**src/rtl/mem_pkg.sv**
```systemverilog
// Shared widths, typedefs and FSM state encoding for the memory responder.
package mem_pkg;
  localparam int ADDR_W = 5;
  localparam int DATA_W = 8;

  typedef logic [ADDR_W-1:0] addr_t;
  typedef logic [DATA_W-1:0] data_t;

  typedef enum logic {CLEAR, SERVE} resp_state_e;
endpackage

```
**src/rtl/mem_array.sv**
```systemverilog
// DEPTH x DATA_W storage: one synchronous write port, one registered read port.
module mem_array #(
  parameter int ADDR_W = 5,
  parameter int DATA_W = 8
) (
  input  logic              clk,
  input  logic              rst,
  input  logic              we_i,
  input  logic [ADDR_W-1:0] waddr_i,
  input  logic [DATA_W-1:0] wdata_i,
  input  logic              re_i,
  input  logic [ADDR_W-1:0] raddr_i,
  output logic [DATA_W-1:0] rdata_o
);
  logic [DATA_W-1:0] mem_q [2**ADDR_W];
  logic [DATA_W-1:0] rdata_q;

  // Storage has no reset; the responder's clear sequence defines it.
  always_ff @(posedge clk) begin
    if (we_i) mem_q[waddr_i] <= wdata_i;
  end

  always_ff @(posedge clk or posedge rst) begin
    if (rst)       rdata_q <= '0;
    else if (re_i) rdata_q <= mem_q[raddr_i];
  end

  assign rdata_o = rdata_q;
endmodule

```
**src/rtl/mem_resp.sv**
```systemverilog
// Memory responder: post-reset self-clear, command decode, sticky error flag
// and saturating access counters around a mem_array instance.
//   state | meaning
//   CLEAR | pointer sweeps 0..DEPTH-1 writing zeros; commands rejected
//   SERVE | single read or write per cycle; terminal until rst
module mem_resp #(
  parameter int ADDR_W = mem_pkg::ADDR_W,
  parameter int DATA_W = mem_pkg::DATA_W,
  parameter int CNT_W  = 16
) (
  input  logic              clk,
  input  logic              rst,
  input  logic              read,
  input  logic              write,
  input  logic [ADDR_W-1:0] addr,
  input  logic [DATA_W-1:0] data_in,
  output logic [DATA_W-1:0] data_out,
  output logic              rd_valid,
  output logic              busy,
  output logic              proto_err,
  output logic [CNT_W-1:0]  wr_count,
  output logic [CNT_W-1:0]  rd_count
);
  import mem_pkg::*;

  localparam logic [CNT_W-1:0] CNT_MAX = '1;

  resp_state_e       state_q, state_d;
  logic [ADDR_W-1:0] ptr_q, ptr_d;
  logic              proto_err_q, proto_err_d;
  logic              rd_valid_q, rd_valid_d;
  logic [CNT_W-1:0]  wr_count_q, wr_count_d;
  logic [CNT_W-1:0]  rd_count_q, rd_count_d;

  logic              mem_we, mem_re;
  logic [ADDR_W-1:0] mem_waddr;
  logic [DATA_W-1:0] mem_wdata;

  always_comb begin
    state_d     = state_q;
    ptr_d       = ptr_q;
    proto_err_d = proto_err_q;
    rd_valid_d  = 1'b0;
    wr_count_d  = wr_count_q;
    rd_count_d  = rd_count_q;
    mem_we      = 1'b0;
    mem_re      = 1'b0;
    mem_waddr   = addr;
    mem_wdata   = data_in;
    case (state_q)
      CLEAR: begin
        mem_we    = 1'b1;
        mem_waddr = ptr_q;
        mem_wdata = '0;
        ptr_d     = ptr_q + 1'b1;
        if (&ptr_q) state_d = SERVE;
        if (read || write) proto_err_d = 1'b1;
      end
      SERVE: begin
        if (read && write) begin
          proto_err_d = 1'b1;
        end else if (write) begin
          mem_we = 1'b1;
          if (wr_count_q != CNT_MAX) wr_count_d = wr_count_q + 1'b1;
        end else if (read) begin
          mem_re     = 1'b1;
          rd_valid_d = 1'b1;
          if (rd_count_q != CNT_MAX) rd_count_d = rd_count_q + 1'b1;
        end
      end
      default: state_d = CLEAR;
    endcase
  end

  always_ff @(posedge clk or posedge rst) begin
    if (rst) begin
      state_q     <= CLEAR;
      ptr_q       <= '0;
      proto_err_q <= 1'b0;
      rd_valid_q  <= 1'b0;
      wr_count_q  <= '0;
      rd_count_q  <= '0;
    end else begin
      state_q     <= state_d;
      ptr_q       <= ptr_d;
      proto_err_q <= proto_err_d;
      rd_valid_q  <= rd_valid_d;
      wr_count_q  <= wr_count_d;
      rd_count_q  <= rd_count_d;
    end
  end

  mem_array #(.ADDR_W(ADDR_W), .DATA_W(DATA_W)) u_array (
    .clk     (clk),
    .rst     (rst),
    .we_i    (mem_we),
    .waddr_i (mem_waddr),
    .wdata_i (mem_wdata),
    .re_i    (mem_re),
    .raddr_i (addr),
    .rdata_o (data_out)
  );

  assign busy      = (state_q == CLEAR);
  assign proto_err = proto_err_q;
  assign rd_valid  = rd_valid_q;
  assign wr_count  = wr_count_q;
  assign rd_count  = rd_count_q;
endmodule

```
**config.mk**
```make
export PLATFORM = ihp-sg13g2
export DESIGN_NAME = mem_resp
export DESIGN_NICKNAME = d
export VERILOG_FILES = /design/src/rtl/mem_pkg.sv /design/src/rtl/mem_array.sv /design/src/rtl/mem_resp.sv
export SDC_FILE = /design/constraint.sdc
export NUM_CORES = 1
export LEC_CHECK = 0
export BUFFER_PORTS_ARGS = -buffer_cell sg13g2_buf_2
export CORE_ASPECT_RATIO = 0.5
export CORE_UTILIZATION = 55
export DETAILED_ROUTE_END_ITERATION = 12
export GPL_ROUTABILITY_DRIVEN = 0
export PLACE_DENSITY = 0.72
export REMOVE_ABC_BUFFERS = 1
export SLEW_MARGIN = 0
export SYNTH_ARGS = -nofsm -noshare
export SYNTH_HDL_FRONTEND = slang
export SYNTH_SLANG_ARGS = --single-unit
export TNS_END_PERCENT = 5
```
**constraint.sdc**
```tcl
create_clock -name clk -period 2.9 [get_ports clk]
set_input_delay 0 -clock clk [delete_from_list [all_inputs] [get_ports clk]]
set_output_delay 0 -clock clk [all_outputs]
set_load 0.02 [all_outputs]
```
==> impl_metrics.csv <==
group,metric,value,unit
drt,drt_iter0_drc,355,
synthesis,synth_area_leaders,"dfrbpq_1 58%, mux2_1 19%, mux4_1 9.6%",
drt,routedWlPerCell,33.7,um
grt,antenna_found_initial,0,
setup_path,crit_required,3.04,ns
drt,ant_nets,0,
cts,clock_path_buffers,3,
timing,setup-violations-final,0,
cts,insertion_delay,0.26,ns
outcome,status,"completed",
timing,relSlewSlack,79.1,%
timing,post-route-period-util,60.7,%
cells_and_area,antennaDiodeCount,0,
floorplanning,start_util,55.9,%
synthesis,synth_comb_area_leader,"multiplexers",
timing,rsz0062_at_grt,"no",
run,maxCapViolCount,0,
floorplanning,die_area,0.0644,mm2
drt,wirelength,45.3,mm
synthesis,syn_area_per_cell,25.6,um2
synthesis,synth_cells,1010,
synthesis,yosys_warnings,1,
timing,hold_viol_final,0,
cells_and_area,nNetsFinal,1359,
grt,grt_pass1_vias,9169,
cts,cts_resized,0,
power_and_ir_drop,ir_worst_vdd,4520,uV
synthesis,synth_cell_types,32,
setup_path,endpoint_kind,"flip-flop",
floorplanning,tap_cells,0,
floorplanning,die_y,188,um
timing,maxSlewViolCount,0,
setup_path,cp_max_fo,8,
synthesis,synth_seq_cells,304,
place,dp_slack,1.02,ns
drt,viasPerCell,6.16,
drt,dr.pass1.iters,4,
synthesis,synth.top_cell.area_share,57.5,%
drt,vias,8266,
cts,cts_setup_buffers,0,
timing,period_needed,1.76,ns
grt,grt_pass1_wl,68.9,mm
cts,cts_num_sinks,304,
synthesis,synth_compound_area_share,1.64,%
setup_path,crit_path_start_kind,"flip-flop",
grt,metal4_usage,0.0264,%
timing,drv_fanout,0,
setup_path,path_cells,"nand2_1 -> o21ai_1 -> nand2_1 -> mux2_1",
synthesis,yosysSeqAreaShare,57.5,%
cells_and_area,drive_gt1_share,8.79,%
floorplanning,placementRows,40,
floorplanning,die_x,342,um
cts,clk_pin_slew,0.02,ns
cts,cts_buffers,47,
floorplanning,pin_count,60,
power_and_ir_drop,leakagePower,1240,nW
worst_hold_path,worstHoldPathType,"input pin to asynchronous set/reset pin",
place,port_buffers,59,
timing,fin_skew,0.00636,ns
grt,metal2_usage,21.1,%
power_and_ir_drop,total_power,10.4,mW
setup_path,worstSetupPathType,"flip-flop to flip-flop",
synthesis,muxShareOfSynthArea,28.9,%
synthesis,syn-cell-area,0.0259,mm2
grt,grt_usage,9.20,%
cells_and_area,areaGrowthSynthToFinish,16.0,%
place,dp_hpwl,33.9,mm
setup_path,cp.arrival,1.90,ns
drt,route.detailed.drc,0,
timing,max_slew.worst_pin.slew,0.524,ns
synthesis,yosysTopAreaCell,"dfrbpq_1",
timing,fmax,568,MHz
grt,grt.busiest_layer,"Metal2",
cts,htreeDepth,3,
synthesis,synth-xor-area-share,1.57,%
timing,tns,0,ns
grt,grt.overflow.total,0,
synthesis,synthSimpleGateAreaFrac,6.03,%
setup_path,cpPeakStageDelay,0.60,ns
grt,grt_max_degree,9,
timing,setup_slack,1.14,ns
power_and_ir_drop,power.density,348,mW/mm2
floorplanning,core_area,0.0463,mm2
grt,metal3_usage,16.1,%
cts,cts-hold-fix-buffers,3,
setup_path,slowest_stage,"nand2_1",
cts,cts-root-buf,"buf_16",
cts,cts_tree,"done",
setup_path,cp_common_cell,"nand2_1",
synthesized netlist by cell type, drive strengths merged:
cell,n
mux2,276
nand2b,23
nor2b,5
nor2,16
buf,106
nor4,10
mux4,65
nor3,5
o21ai,32
a22oi,2
dfrbpq,304
xnor2,22
nand3b,9
a21o,3
and2,14
nand3,18
tiehi,1
xor2,6
nand2,41
inv,14
or2,20
and3,2
nand4,9
a21oi,7
state kept, by name, indices dropped and copies added, names as in the netlist:
register and cells:
u_array.rdata_o 8, ptr_q 5, rd_valid 1, proto_err 1, rd_count 16, state_q 1
u_array.mem_q 256, wr_count 16
critical path: cells and delay by family, from the launching register on:
family | cells | cell delay, ns
mux | 1 | 0.24
flops | 1 | 0.26
simple gates | 2 | 0.72
compound gates | 1 | 0.42
power breakdown:
part / total (mW) / internal, mW / switching (mW)
Clock: 3.69 / 2.46 / 1.23
Sequential: 6.13 / 6.01 / 0.119
Combinational: 0.619 / 0.320 / 0.299
Total: 10.4 / 8.79 / 1.65
metal layers:
metal	share of wire (%)	wire, um	up-vias
Metal5	0	0	-
Metal3	48	21600	114
Metal1	-	-	4322
Metal4	1.9	865	0
Metal2	50	22800	3830
layout make-up:
class / instances / area [um2]
clock buffers: 49 / 2220
fillers: 2020 / 16300
inverters: 14 / 76.2
multi-input cells: 585 / 9880
flip-flops and latches: 304 / 14900
tie cells: 256 / 1860
repair buffers: 134 / 1110
logic make-up after synthesis:
family	count (synthesis)
and+or+nand+nor	172
AOI/OAI and AO/OA	44
xor gates and xnor gates	28
buffers and inverters	120
other	1
DFF	304
muxes	341
path summary, 6_finish.rpt:
| path | from | endpoint | slack, ns | depth (start not counted) |
|---|---|---|---|---|
| setup / recovery | state_q | u_array.mem_q[7][3] | 1.14 | 4 |
| hold / removal | rst | wr_count[15] | 0.05 | 2 |
| setup reg to reg | state_q | u_array.mem_q[7][3] | 1.14 | 4 |
| hold reg to reg | wr_count[11] | wr_count[11] | 0.29 | 1 |
| max in group asynchronous | rst | u_array.rdata_o[7] | 2.02 | 5 |
| min in group clk | data_in[5] | u_array.mem_q[21][5] | 0.08 | 3 |
placed cells by master, fill, tap and decap left out:
master and n:
dfrbpq_1 304, mux2_1 276, tiehi 256, buf_1 69, mux4_1 65, buf_2 62, buf_16 49, nand2_1 41
o21ai_1 32, nand2b_1 23, xnor2_1 22, or2_1 20, nand3_1 18, nor2_1 16, inv_1 14, and2_1 14
nand3b_1 9, nor4_1 9, nand4_1 9, xor2_1 6, a21oi_1 5, nor3_1 4, nor2b_2 3, a21o_1 3
dlygate4sd3_1 3, nor2b_1 2, a21oi_2 2, and3_1 2, a22oi_1 2, nor3_2 1, nor4_2 1
stage by stage:
step / cells / area [um2] / utilization [%] / hold slack, ns
final: 1342 / 30000 / 64.9 / 0.0471
after global routing: 1342 / 30000 / 64.9 / 0.0251
after floorplan: 1159 / 26700 / - / 0.133
after CTS: 1342 / 30000 / 64.9 / 0.00855
after global placement: 1290 / 27800 / 60.0 / 0.246
after detailed placement: 1290 / 27800 / 60.0 / 0.254
Power figures use the tool's default switching activity.
